<file path="src/rtl/clock_set_ctrl.sv">
// Sequencing controller for the 12-hour clock core: 1 Hz prescaler,
// RUN / SET_HOUR / SET_MIN mode FSM driven by two push-buttons, and
// single-cycle increment / clear commands for the time counters.
module clock_set_ctrl #(
   parameter int unsigned TICK_DIV    = 10000000,
   parameter int unsigned HOLD_CYC    = 5000000,
   parameter int unsigned REPEAT_CYC  = 2000000,
   parameter int unsigned TIMEOUT_CYC = 100000000,
   parameter int unsigned BLINK_CYC   = 5000000
) (
   input  logic       clk,
   input  logic       rst,
   input  logic       ena,
   input  logic       btn_mode,
   input  logic       btn_inc,
   output logic       tick_en,
   output logic       inc_hour,
   output logic       inc_min,
   output logic       clr_sec,
   output logic [1:0] mode,
   output logic       blink
);

   localparam int unsigned HOLD_MAX = (HOLD_CYC > REPEAT_CYC) ? HOLD_CYC : REPEAT_CYC;
   localparam int unsigned PW = $clog2(TICK_DIV);
   localparam int unsigned HW = $clog2(HOLD_MAX);
   localparam int unsigned IW = $clog2(TIMEOUT_CYC);
   localparam int unsigned BW = $clog2(BLINK_CYC);

   localparam logic [PW-1:0] PRESC_LAST  = PW'(TICK_DIV - 1);
   localparam logic [HW-1:0] HOLD_LAST   = HW'(HOLD_CYC - 1);
   localparam logic [HW-1:0] REPEAT_LAST = HW'(REPEAT_CYC - 1);
   localparam logic [IW-1:0] IDLE_LAST   = IW'(TIMEOUT_CYC - 1);
   localparam logic [BW-1:0] BLINK_LAST  = BW'(BLINK_CYC - 1);

   typedef enum logic [1:0] {
      RUN      = 2'b00,
      SET_HOUR = 2'b01,
      SET_MIN  = 2'b10
   } state_t;

   state_t state, state_nxt;

   logic          mode_s1, mode_s2, mode_s3;
   logic          inc_s1, inc_s2, inc_s3;
   logic [PW-1:0] presc;
   logic [HW-1:0] hold_cnt;
   logic          hold_arm;
   logic          hold_rep;
   logic [IW-1:0] idle_cnt;
   logic [BW-1:0] blink_cnt;

   logic          mode_edge, inc_edge, timeout, in_set, changing;
   logic          hold_run, rep_fire, inc_pulse;
   logic [HW-1:0] hold_lim;
   logic          tick_nxt, inc_hour_nxt, inc_min_nxt, clr_nxt;

   assign mode = state;

   // Mode FSM state register.
   always_ff @(posedge clk or posedge rst) begin
      if (rst) begin
         state <= RUN;
      end else if (ena) begin
         state <= state_nxt;
      end
   end

   // Next state, auto-repeat decision and next values of the command pulses.
   always_comb begin
      mode_edge    = ena & mode_s2 & ~mode_s3;
      inc_edge     = ena & inc_s2 & ~inc_s3;
      in_set       = (state != RUN);
      timeout      = ena & in_set & (idle_cnt == IDLE_LAST);
      state_nxt    = state;
      if (mode_edge) begin
         case (state)
            RUN:      state_nxt = SET_HOUR;
            SET_HOUR: state_nxt = SET_MIN;
            default:  state_nxt = RUN;
         endcase
      end else if (timeout) begin
         state_nxt = RUN;
      end
      changing     = (state_nxt != state);
      // Auto-repeat only runs after an accepted edge pulse in this same state.
      hold_run     = ena & in_set & ~changing & hold_arm & inc_s2 & ~inc_edge;
      hold_lim     = hold_rep ? REPEAT_LAST : HOLD_LAST;
      rep_fire     = hold_run & (hold_cnt == hold_lim);
      inc_pulse    = ena & in_set & ~changing & (inc_edge | rep_fire);
      tick_nxt     = ena & (state == RUN) & (state_nxt == RUN) & (presc == PRESC_LAST);
      inc_hour_nxt = inc_pulse & (state == SET_HOUR);
      inc_min_nxt  = inc_pulse & (state == SET_MIN);
      clr_nxt      = ena & in_set & (state_nxt == RUN);
   end

   // Button synchronizers plus previous-value flop for edge detection.
   always_ff @(posedge clk or posedge rst) begin
      if (rst) begin
         mode_s1 <= 1'b0;
         mode_s2 <= 1'b0;
         mode_s3 <= 1'b0;
         inc_s1  <= 1'b0;
         inc_s2  <= 1'b0;
         inc_s3  <= 1'b0;
      end else if (ena) begin
         mode_s1 <= btn_mode;
         mode_s2 <= mode_s1;
         mode_s3 <= mode_s2;
         inc_s1  <= btn_inc;
         inc_s2  <= inc_s1;
         inc_s3  <= inc_s2;
      end
   end

   // Registered single-cycle command outputs.
   always_ff @(posedge clk or posedge rst) begin
      if (rst) begin
         tick_en  <= 1'b0;
         inc_hour <= 1'b0;
         inc_min  <= 1'b0;
         clr_sec  <= 1'b0;
      end else begin
         tick_en  <= tick_nxt;
         inc_hour <= inc_hour_nxt;
         inc_min  <= inc_min_nxt;
         clr_sec  <= clr_nxt;
      end
   end

   // Prescaler, hold/repeat, idle-timeout and blink counters.
   always_ff @(posedge clk or posedge rst) begin
      if (rst) begin
         presc     <= '0;
         hold_cnt  <= '0;
         hold_arm  <= 1'b0;
         hold_rep  <= 1'b0;
         idle_cnt  <= '0;
         blink_cnt <= '0;
         blink     <= 1'b0;
      end else if (ena) begin
         if ((state == RUN) && (state_nxt == RUN)) begin
            presc <= (presc == PRESC_LAST) ? '0 : presc + 1'b1;
         end else begin
            presc <= '0;
         end

         if (inc_pulse && inc_edge) begin
            hold_arm <= 1'b1;
            hold_rep <= 1'b0;
            hold_cnt <= '0;
         end else if (rep_fire) begin
            hold_rep <= 1'b1;
            hold_cnt <= '0;
         end else if (hold_run) begin
            hold_cnt <= hold_cnt + 1'b1;
         end else begin
            hold_arm <= 1'b0;
            hold_rep <= 1'b0;
            hold_cnt <= '0;
         end

         if (!in_set || changing || mode_edge || inc_edge || rep_fire) begin
            idle_cnt <= '0;
         end else begin
            idle_cnt <= idle_cnt + 1'b1;
         end

         if (state_nxt == RUN) begin
            blink     <= 1'b0;
            blink_cnt <= '0;
         end else if (changing) begin
            blink     <= 1'b1;
            blink_cnt <= '0;
         end else if (blink_cnt == BLINK_LAST) begin
            blink     <= ~blink;
            blink_cnt <= '0;
         end else begin
            blink_cnt <= blink_cnt + 1'b1;
         end
      end
   end

endmodule
</file>
<file path="config.mk">
export PLATFORM = asap7
export DESIGN_NAME = clock_set_ctrl
export DESIGN_NICKNAME = d
export VERILOG_FILES = /design/src/rtl/clock_set_ctrl.sv
export SDC_FILE = /design/constraint.sdc
export NUM_CORES = 1
export LEC_CHECK = 0
export ABC_AREA = 1
export BUFFER_PORTS_ARGS = -buffer_cell BUFx2_ASAP7_75t_R
export CAP_MARGIN = 20
export CORE_ASPECT_RATIO = 1.5
export CORE_MARGIN = 1
export CORE_UTILIZATION = 40
export CORNER = TC
export CTS_BUF_LIST = BUFx8_ASAP7_75t_R
export CTS_CLUSTER_SIZE = 12
export DETAILED_ROUTE_END_ITERATION = 7
export PLACE_DENSITY_LB_ADDON = 0.15
export SLEW_MARGIN = 15
export SYNTH_ARGS = -nofsm -noshare
export SYNTH_HDL_FRONTEND = slang
export SYNTH_SLANG_ARGS = --single-unit
export TNS_END_PERCENT = 100
</file>
<file path="constraint.sdc">
# times in ps, capacitances in fF
create_clock -name clk -period 787 [get_ports clk]
set_input_delay 157.4 -clock clk [delete_from_list [all_inputs] [get_ports clk]]
set_output_delay 157.4 -clock clk [all_outputs]
set_load 2 [all_outputs]
</file>
==> results.sh, run 1 <==
export IMPL_gr_total_overflow=0
export IMPL_worst_path_stages=11
export IMPL_wirelength_um=1778
export IMPL_n_antenna_cell=0
export IMPL_cp_start_kind="input port"
export IMPL_insertion_delay_ps=59
export IMPL_period_share_pct=66.67
export IMPL_slew_headroom_pct=26.92
export IMPL_grt_pass1_wl_um=2911
export IMPL_post_route_util_pct=44.89
export IMPL_clock_path_buffers=2
export IMPL_wl_m3_um=979
export IMPL_yosys_area_share_adder_pct=0
export IMPL_avgRoutedWirePerCell_um=1.725
export IMPL_root_buffer="BUFx8"
export IMPL_ys_seq_elements=112
export IMPL_die_height_um=21.68
export IMPL_vias=6438
export IMPL_run_status="complete, no violations"
export IMPL_post_cts_setup_buffers=0
export IMPL_rows=72
export IMPL_cts_tree="done"
export IMPL_reg2reg_depth=9
export IMPL_grt_use_total_pct=6.826
export IMPL_highest_layer="M5"
export IMPL_dp_hpwl_um=1270
export IMPL_viasPerCell=6.244
export IMPL_synth_xor_area_share_pct=5.280
export IMPL_fmax_ghz=1.906
export IMPL_initial_core_util_pct=40.66
export IMPL_synth_async_reset_ratio_pct=100.0
export IMPL_endpoint_kind="flop"
export IMPL_ir_drop_mv=1.205
export IMPL_final_cell_area_sq_um=114.0
export IMPL_syn_area_per_cell_sq_um=0.1352
export IMPL_final_max_slew_viol_count=0
export IMPL_fp_dieW_um=15.12
export IMPL_drcViolationCount=0
export IMPL_core_area_sq_um=254.0
export IMPL_crit_buf_inv=4
export IMPL_yosys_warnings=1
export IMPL_fp_dieArea_sq_um=327.8
export IMPL_tightest_slew_ps=233.9
export IMPL_synth_comb_area_leader="simple AND/OR/NAND/NOR gates"
export IMPL_p_leak_uw=0.07571
export IMPL_synthSimpleGateAreaFrac_pct=32.88
export IMPL_syn_inst=764
export IMPL_drv_cap=0
export IMPL_min_path_cells=1
export IMPL_first_global_vias=6126
export IMPL_cp_arrival_ps=563
export IMPL_worstPathRequired_ps=826
export IMPL_gp_congestion=0.5227
export IMPL_ys_flop_type="DFFASRHQNx1"
export IMPL_cp_cell_sequence="BUFx3 -> INVx4 -> AO21x1 -> NOR2x1 -> NAND2x1 -> OAI21x1 -> INVx2 -> NAND2x2 -> OAI21x1 -> INVx2 -> NOR3x1"
export IMPL_critPathSlowestCell="OAI21x1"
export IMPL_place_area_sq_um=111.8
export IMPL_cpLargestDelayFamily="compound AO/OA/AOI/OAI gates"
export IMPL_worstSetupPathType="in -> reg"
export IMPL_numPortBuffers=11
export IMPL_io_pins=12
export IMPL_drive_gt1_share_pct=13.98
export IMPL_nets=887
export IMPL_htree_levels=3
export IMPL_clock_sink_count=112
export IMPL_drtIter0Drc=101
export IMPL_placed_cells=1015
export IMPL_instances_no_fill=1031
export IMPL_critPathMaxFanout=45
export IMPL_wl_m4_um=81
export IMPL_syn_to_final_growth_pct=10.42
export IMPL_cts_resized=0
export IMPL_ant_nets=0
export IMPL_rsz0062_at_grt="no"
export IMPL_synth_cell_types=33
export IMPL_slowest_delay_ps=95
export IMPL_min_period_ps=524.7
export IMPL_m2Wirelength_um=684
export IMPL_min_path_type="reg -> reg"
export IMPL_hold_violations=0
export IMPL_first_pass_iters=4
export IMPL_cts_made_buffers=9
export IMPL_clkSlewWorstSetupHoldPaths_ps=21
export IMPL_synth_compound_area_share_pct=13.88
export IMPL_setup_viol=0
export IMPL_grt_max_degree=72
export IMPL_finClkSkew_ps=4.231
export IMPL_tns_ps=0
export IMPL_syn_cell_area_sq_um=103.3
export IMPL_hold_buffers=0
export IMPL_synth_seq_area_share_pct=41.11
export IMPL_p_per_area_nw_per_um2=2792
[worst reg2reg max path, delay by kind of cell (launching register included)]
family                 cells  stage delay, ps
AOI/OAI and AO/OA          3             182
DFF                        1              80
and+or+nand+nor            4              80
buffers and inverters      2              67
[flip-flops by register name (all words and copies together) (netlist names), 2 cells and up]
name,flops
idle_cnt,27
mode,2
hold_cnt,23
blink_cnt,23
presc,24
[cell usage after synthesis, drive strengths merged (2+ instances only)]
master / number / share of area (%)
NAND3: 11 / 1.7
NAND2: 89 / 7.7
OR2: 6 / 0.51
OAI22: 5 / 0.71
AND2: 29 / 2.5
AOI211: 2 / 0.34
AND4: 12 / 1.2
OA21: 10 / 0.99
OAI21: 34 / 3.8
AND5: 2 / 0.23
AO21: 24 / 2.0
OR4: 13 / 1.3
AOI21: 43 / 4.9
XNOR2: 5 / 0.78
AND3: 54 / 5.3
BUF: 18 / 1.6
AO32: 3 / 0.34
OR3: 18 / 1.5
AO22: 3 / 0.38
XOR2: 29 / 4.5
NOR3: 14 / 2.3
INV: 121 / 5.2
DFFASRHQN: 112 / 41
AOI22: 2 / 0.28
NOR2: 103 / 8.7
[where the power goes]
| part | internal [uW] | switching, uW | leakage (uW) | total, uW |
|---|---|---|---|---|
| registers | 116 | 11.0 | 0.0162 | 127 |
| clock network | 47.1 | 61.2 | 0.00300 | 108 |
| logic | 27.5 | 55.8 | 0.0565 | 83.3 |
| total | 190 | 128 | 0.0757 | 318 |
[kinds of logic after synthesis]
| group | after synthesis |
|---|---|
| AO/OA/AOI/OAI | 127 |
| XOR/XNOR | 34 |
| buffers and inverters | 139 |
| flip-flops | 112 |
| other | 1 |
| AND/OR/NAND/NOR | 351 |
[through the flow]
step / power [uW] / setup WS (ps) / hold WS [ps]
after floorplan: 206.0 / 330.3 / 53.60
after global placement: 213.8 / 199.0 / 55.61
after detailed placement: 214.3 / 196.1 / 56.32
after CTS: 322.9 / 265.2 / 55.85
after global routing: 332.4 / 247.5 / 57.98
final: 318.4 / 262.3 / 56.02
[placed cells by master, fill, tap and decap left out, types with 2 or more instances in the layout]
cell / n
XNOR2x2: 5
OR4x1: 13
NOR3x1: 13
INVx1: 117
AOI22x1: 2
OAI22x1: 5
BUFx8: 10
TIEHIx1: 112
OA21x2: 10
AOI21x1: 43
NAND2x2: 3
INVx5: 2
NAND3x1: 11
OAI21x1: 34
NAND2x1: 86
AND5x1: 2
OR2x2: 6
AO32x1: 3
AO21x1: 24
AND2x2: 29
AND3x4: 6
BUFx2: 10
OR3x1: 18
INVx4: 2
XOR2x2: 29
AND4x1: 12
NOR2x1: 103
AND3x1: 48
AOI211x1: 2
AO22x1: 3
INVx2: 4
DFFASRHQNx1: 112
BUFx3: 4
[path summary, 6_finish.rpt]
kind | start | to | slack, ps
setup / recovery | ena | blink_cnt[16] | 262
hold reg to reg | hold_arm | hold_arm | 56
hold / removal | hold_arm | hold_arm | 56
setup reg to reg | mode[0] | blink_cnt[16] | 361
min in group asynchronous | rst | idle_cnt[3] | 139
max in group asynchronous | rst | hold_cnt[7] | 505
[area by class of cell]
cell class	instances	area [sq um]
inverters	121	5.395
repair buffers	14	1.079
tie cells	112	4.899
multi-input cells	512	53.74
well taps	144	4.199
clock buffers	10	1.750
fillers	1427	140.0
clock inverters	6	0.5249
flip-flops and latches	112	42.46
[routing by layer]
metal	vias to the layer above	GRT usage, %
M7	-	0
M6	0	0
M5	0	2.143
M4	14	1.302
M3	171	15.30
M2	3676	14.21
M1	2577	-
(Power assumes the default switching activity.)
==> run 2, diff against run 1 <==
Clock period 787 ps to 530 ps, I/O delays scaled along.
==> run 2 against run 1 <==
Net effect: largest cell class unchanged; non-clock buffer count up 1; flip-flop and latch count unchanged; setup slack worse by 160 ps; critical path type unchanged; sequential power up 48%; worst hold slack better by 1.4 ps; cell count about the same; clock power up 50%; via count down 0.59%.
==> results.sh, run 2 (synthesis gave the netlist of run 1 again) <==
export IMPL_wirelength_um=1804
export IMPL_p_leak_uw=0.07592
export IMPL_htree_levels=3
export IMPL_first_global_vias=6247
export IMPL_worstHoldStart="hold_arm"
export IMPL_final_cell_area_sq_um=114.2
export IMPL_grt_max_degree=69
export IMPL_whs_ps=57.45
export IMPL_avgRoutedWirePerCell_um=1.748
export IMPL_power_frac_seq_pct=39.7
export IMPL_n_antenna_cell=0
export IMPL_fp_dieArea_sq_um=327.8
export IMPL_finClkSkew_ps=5.308
export IMPL_r2r_end="blink_cnt[16]"
export IMPL_gr_total_overflow=0
export IMPL_rows=72
export IMPL_final_common_cell="INVx1"
export IMPL_hold_buffers=0
export IMPL_vias=6400
export IMPL_die_height_um=21.68
export IMPL_multi_input_area_sq_um=53.74
export IMPL_cp_arrival_ps=468
export IMPL_insertion_delay_ps=59
export IMPL_register_area_sq_um=42.46
export IMPL_fmax_ghz=2.325
export IMPL_crit_start="ena"
export IMPL_mostFrequentLayoutCells="117 x INVx1, 112 x DFFASRHQNx1, 112 x TIEHIx1"
export IMPL_min_path_type="reg -> reg"
export IMPL_pre_cts_slack_ps=31.93
export IMPL_rsz0062_at_grt="no"
export IMPL_period_share_pct=81.15
export IMPL_switching_share_pct=39.36
export IMPL_setup_viol=0
export IMPL_min_path_cells=1
export IMPL_reg_top3="idle_cnt (27), presc (24)"
export IMPL_tightest_slew_ps=207.2
export IMPL_largest_register_ffs=27
export IMPL_grt_use_total_pct=7.019
export IMPL_drtIter0Drc=139
export IMPL_clkSlewWorstSetupHoldPaths_ps=20
export IMPL_min_period_ps=430.1
export IMPL_top_register="idle_cnt"
export IMPL_tns_ps=0
export IMPL_clock_path_buffers=2
export IMPL_p_int_uw=287.2
export IMPL_p_total_uw=473.7
export IMPL_place_area_sq_um=111.9
export IMPL_drv_cap=0
export IMPL_fillCellCount=1374
export IMPL_post_cts_setup_buffers=0
export IMPL_nets=888
export IMPL_clock_sink_count=112
export IMPL_r2r_start="mode[0]"
export IMPL_worstPathRequired_ps=568
export IMPL_setup_ws_ps=99.90
export IMPL_p_comb_share_pct=26.2
export IMPL_final_max_slew_viol_count=0
export IMPL_ff2ff_setup_slack_ps=108
export IMPL_p_per_area_nw_per_um2=4147
export IMPL_run_status="complete, no violations"
export IMPL_reg2reg_depth=9
export IMPL_cts_tree="done"
export IMPL_cts_made_buffers=9
export IMPL_initial_core_util_pct=40.66
export IMPL_drive_gt1_share_pct=14.08
export IMPL_root_buffer="BUFx8"
export IMPL_fp_dieW_um=15.12
export IMPL_clockPowerShare_pct=34.1
export IMPL_io_pins=12
export IMPL_first_pass_iters=4
export IMPL_dp_hpwl_um=1301
export IMPL_core_area_sq_um=254.0
export IMPL_p_sw_uw=186.4
export IMPL_worstSetupPathType="in -> reg"
export IMPL_cts_resized=0
export IMPL_syn_to_final_growth_pct=10.57
export IMPL_slew_headroom_pct=35.26
export IMPL_hold_violations=0
export IMPL_drcViolationCount=0
export IMPL_hold_path_end="hold_arm"
export IMPL_viasPerCell=6.202
export IMPL_gp_congestion=0.5220
export IMPL_ant_nets=0
export IMPL_cp_start_kind="input port"
export IMPL_endpoint_kind="flop"
export IMPL_ir_drop_mv=1.317
export IMPL_numPortBuffers=11
export IMPL_grt_pass1_wl_um=3012
export IMPL_critPathMaxFanout=19
==> run 2: cell types whose count changed in the layout (fill, tap and decap cells not counted) <==
cell	previous run	this run
INVx3	1	2
INVx4	2	3
INVx5	2	0
INVx6	1	0
BUFx8	10	11
BUFx6f	0	1
==> run 2: how the worst max path moves through the flow <==
stage,to,cells after the start,slack (ps)
after floorplan,blink,1,125
after detailed placement,blink_cnt[16],11,32
after global routing,blink_cnt[16],11,82
after global placement,blink_cnt[16],11,35
final,blink_cnt[16],11,100
after CTS,blink_cnt[16],11,101
==> run 2: layer usage <==
| layer | routed length (um) | part of all wire [%] | GRT usage (%) | up-vias |
|---|---|---|---|---|
| M1 | - | - | - | 2579 |
| M2 | 714 | 40 | 15.20 | 3694 |
| M3 | 1006 | 56 | 15.78 | 112 |
| M4 | 57 | 3.2 | 1.157 | 15 |
| M5 | 26 | 1.4 | 1.681 | 0 |
| M6 | 0 | 0 | 0 | 0 |
| M7 | 0 | 0 | 0 | - |
==> run 2: critical path, cell delays in order <==
cell and delay [ps]:
BUFx3 19, INVx4 21, AO21x1 48, NOR2x1 25
NAND2x1 17, OAI21x1 31, INVx2 25, NAND2x2 17
OAI21x1 93, INVx2 37, NOR3x1 19
==> run 2: layout make-up <==
cell class	count	share of cell area, %
Sequential cell	112	37.18
Clock inverter	5	0.3192
Tie cell	112	4.290
Timing Repair Buffer	15	1.072
Clock buffer	11	1.685
Inverter	121	4.724
Multi-Input combinational cell	512	47.06
Tap cell	144	3.677
==> run 2: stage by stage <==
stage	instances	utilization, %
3_5_place_dp	1016	44.05
5_1_grt	1032	44.96
2_1_floorplan	875	-
4_1_cts	1032	44.96
3_3_place_gp	1016	44.05
6_report	1032	44.96
==> run 2: power by group through the flow <==
| stage | combinational (uW) | clock [uW] | sequential [uW] |
|---|---|---|---|
| after floorplan | 115 | 0 | 191 |
| after global placement | 125 | 0 | 193 |
| after detailed placement | 125 | 0 | 193 |
| after CTS | 126 | 166 | 188 |
| after global routing | 132 | 173 | 189 |
| final | 124 | 162 | 188 |
==> run 3, diff against run 2 <==
Settings changed: ABC_AREA 1 to 0.
Clock period 530 ps to 420 ps, I/O delays scaled along.
==> run 3 against run 2 <==
Net effect: synthesized area decreased by 17%; power increased by 23%; global-route usage decreased by 0.20 points; setup slack got worse by 80 ps; clock skew decreased by 1.0 ps; utilization increased by 1.3 points; cell count decreased by 21%; register-to-register slack got worse by 88 ps; final area decreased by 16%; sequential share of layout area increased by 6.9 points; worst hold slack got worse by 11 ps; wire length decreased by 18%; critical path type is now reg -> reg; largest power group unchanged.
==> results.sh, run 3 <==
export IMPL_grt_busiest_layer="M3"
export IMPL_hold_buffers=0
export IMPL_mostFrequentLayoutCells="112 x DFFASRHQNx1, 112 x TIEHIx1, 58 x AND3x1"
export IMPL_syn_cell_area_sq_um=85.40
export IMPL_p_total_uw=581.0
export IMPL_clock_path_buffers=2
export IMPL_slew_headroom_pct=64.16
export IMPL_n_antenna_cell=0
export IMPL_ys_seq_elements=112
export IMPL_syn_area_per_cell_sq_um=0.1530
export IMPL_gp_congestion=0.5363
export IMPL_setup_viol=0
export IMPL_clock_sink_count=112
export IMPL_cp_arrival_ps=452
export IMPL_drcViolationCount=0
export IMPL_tns_ps=0
export IMPL_critPathMaxFanout=15
export IMPL_whs_ps=46.60
export IMPL_yosysMostFrequentCell="DFFASRHQNx1"
export IMPL_first_global_vias=5287
export IMPL_syn_inst=558
export IMPL_p_per_area_nw_per_um2=6024
export IMPL_reg2reg_depth=6
export IMPL_synth_top_area_cell="DFFASRHQNx1"
export IMPL_switching_share_pct=36.87
export IMPL_final_cell_area_sq_um=96.43
export IMPL_pre_cts_slack_ps=27.61
export IMPL_cts_resized=0
export IMPL_rows=65
export IMPL_power_frac_seq_pct=43.4
export IMPL_avgRoutedWirePerCell_um=1.813
export IMPL_synth_async_reset_ratio_pct=100.0
export IMPL_viasPerCell=6.646
export IMPL_vias=5443
export IMPL_syn_to_final_growth_pct=12.92
export IMPL_grt_pass1_wl_um=2477
export IMPL_htree_levels=3
export IMPL_synth_area_leaders="DFFASRHQNx1 50%, AND3x1 5.9%, OAI21x1 5.5%"
export IMPL_root_buffer="BUFx8"
export IMPL_wirelength_um=1485
export IMPL_reg_top3="idle_cnt (27), presc (24)"
export IMPL_r2r_end="hold_cnt[15]"
export IMPL_tightest_slew_ps=114.7
export IMPL_largest_register_ffs=27
export IMPL_core_area_sq_um=208.5
export IMPL_clockPowerShare_pct=31.7
export IMPL_grt_max_degree=76
export IMPL_p_leak_uw=0.06486
export IMPL_clkSlewWorstSetupHoldPaths_ps=21
export IMPL_worstSetupPathType="reg -> reg"
export IMPL_period_share_pct=95.35
export IMPL_synth_top_area_share_pct=49.72
export IMPL_finClkSkew_ps=4.296
export IMPL_synth_seq_area_share_pct=49.72
export IMPL_ys_flop_type="DFFASRHQNx1"
export IMPL_ir_drop_mv=1.983
export IMPL_die_height_um=19.90
export IMPL_drive_gt1_share_pct=23.08
export IMPL_nets=689
export IMPL_synth_cell_types=30
export IMPL_p_comb_share_pct=24.9
export IMPL_numPortBuffers=11
export IMPL_drv_cap=0
export IMPL_crit_start="idle_cnt[13]"
export IMPL_worstPathRequired_ps=471
export IMPL_cp_start_kind="flop"
export IMPL_fp_dieW_um=13.93
export IMPL_run_status="complete, no violations"
export IMPL_grt_use_total_pct=6.822
export IMPL_ant_nets=0
export IMPL_first_pass_iters=4
export IMPL_dp_hpwl_um=1067
export IMPL_rsz0062_at_grt="no"
export IMPL_place_area_sq_um=94.39
export IMPL_fp_dieArea_sq_um=277.1
export IMPL_cts_made_buffers=9
export IMPL_setup_ws_ps=19.54
export IMPL_ff2ff_setup_slack_ps=20
export IMPL_grt_use_m3_pct=15.53
export IMPL_initial_core_util_pct=40.96
export IMPL_r2r_start="idle_cnt[13]"
export IMPL_drtIter0Drc=148
export IMPL_hold_violations=0
export IMPL_min_path_type="in -> reg"
export IMPL_min_period_ps=400.5
export IMPL_p_int_uw=366.7
export IMPL_p_sw_uw=214.2
export IMPL_post_cts_setup_buffers=0
export IMPL_gr_total_overflow=0
export IMPL_cp_endpoint="hold_cnt[15]"
export IMPL_grt_use_m2_pct=14.08
export IMPL_use_m4_pct=1.449
export IMPL_fmax_ghz=2.497
export IMPL_top_register="idle_cnt"
export IMPL_io_pins=12
export IMPL_yosys_warnings=1
export IMPL_synth_common_cells="112 x DFFASRHQNx1, 58 x AND3x1, 42 x OR3x1"
export IMPL_final_max_slew_viol_count=0
export IMPL_insertion_delay_ps=58
export IMPL_endpoint_kind="flop"
export IMPL_cts_tree="done"
## run 3: cell type report
| cell class | instances | area (sq um) |
|---|---|---|
| clock buffer | 9 | 1.575 |
| clock inverter | 7 | 0.4666 |
| fill | 1058 | 112.1 |
| inverter | 40 | 1.779 |
| multi-input combinational | 385 | 39.35 |
| sequential | 112 | 42.46 |
| tap | 130 | 3.791 |
| tie | 112 | 4.899 |
| timing repair buffer | 24 | 2.114 |
## run 3: power by group through the flow
stage          combinational, uW  clock, uW  sequential (uW)
2_1_floorplan                126          0              257
3_3_place_gp                 143          0              258
3_5_place_dp                 145          0              258
4_1_cts                      146        190              252
5_1_grt                      154        199              254
6_report                     144        184              252
## run 3: worst min path at each step
stage | start | to | slack (ps) | depth (start not counted)
floorplan | presc[6] | presc[6] | 59 | 1
CTS | btn_mode | mode_s1 | 44 | 2
finish | btn_mode | mode_s1 | 47 | 2
global route | btn_mode | mode_s1 | 43 | 2
detailed placement | presc[6] | presc[6] | 63 | 1
global placement | presc[6] | presc[6] | 62 | 1
## run 3: metrics by stage
stage	utilization [%]	instances
global route	46.25	819
floorplan	-	669
global placement	45.27	803
finish	46.25	819
detailed placement	45.27	803
CTS	46.25	819
## run 3: critical path, stage by stage, from the launching register on
cell         delay [ps]
DFFASRHQNx1          79
OR4x1                55
OR5x1                46
OR5x1                78
AO31x2               41
AND3x2               40
OA211x2              49
## run 3: cell families after synthesis
group | Yosys count | share of synthesized area (%)
AOI/OAI and AO/OA | 78 | 10.21
and+or+nand+nor | 273 | 29.47
other | 1 | 0.05122
xor gates and xnor gates | 34 | 6.403
buffers and inverters | 60 | 4.149
DFF | 112 | 49.72
## run 3: layer usage
metal / up-vias / wire [um]
M6: 0 / 0
M1: 2085 / -
M7: - / 0
M2: 3191 / 569
M5: 0 / 24
M4: 18 / 52
M3: 149 / 838
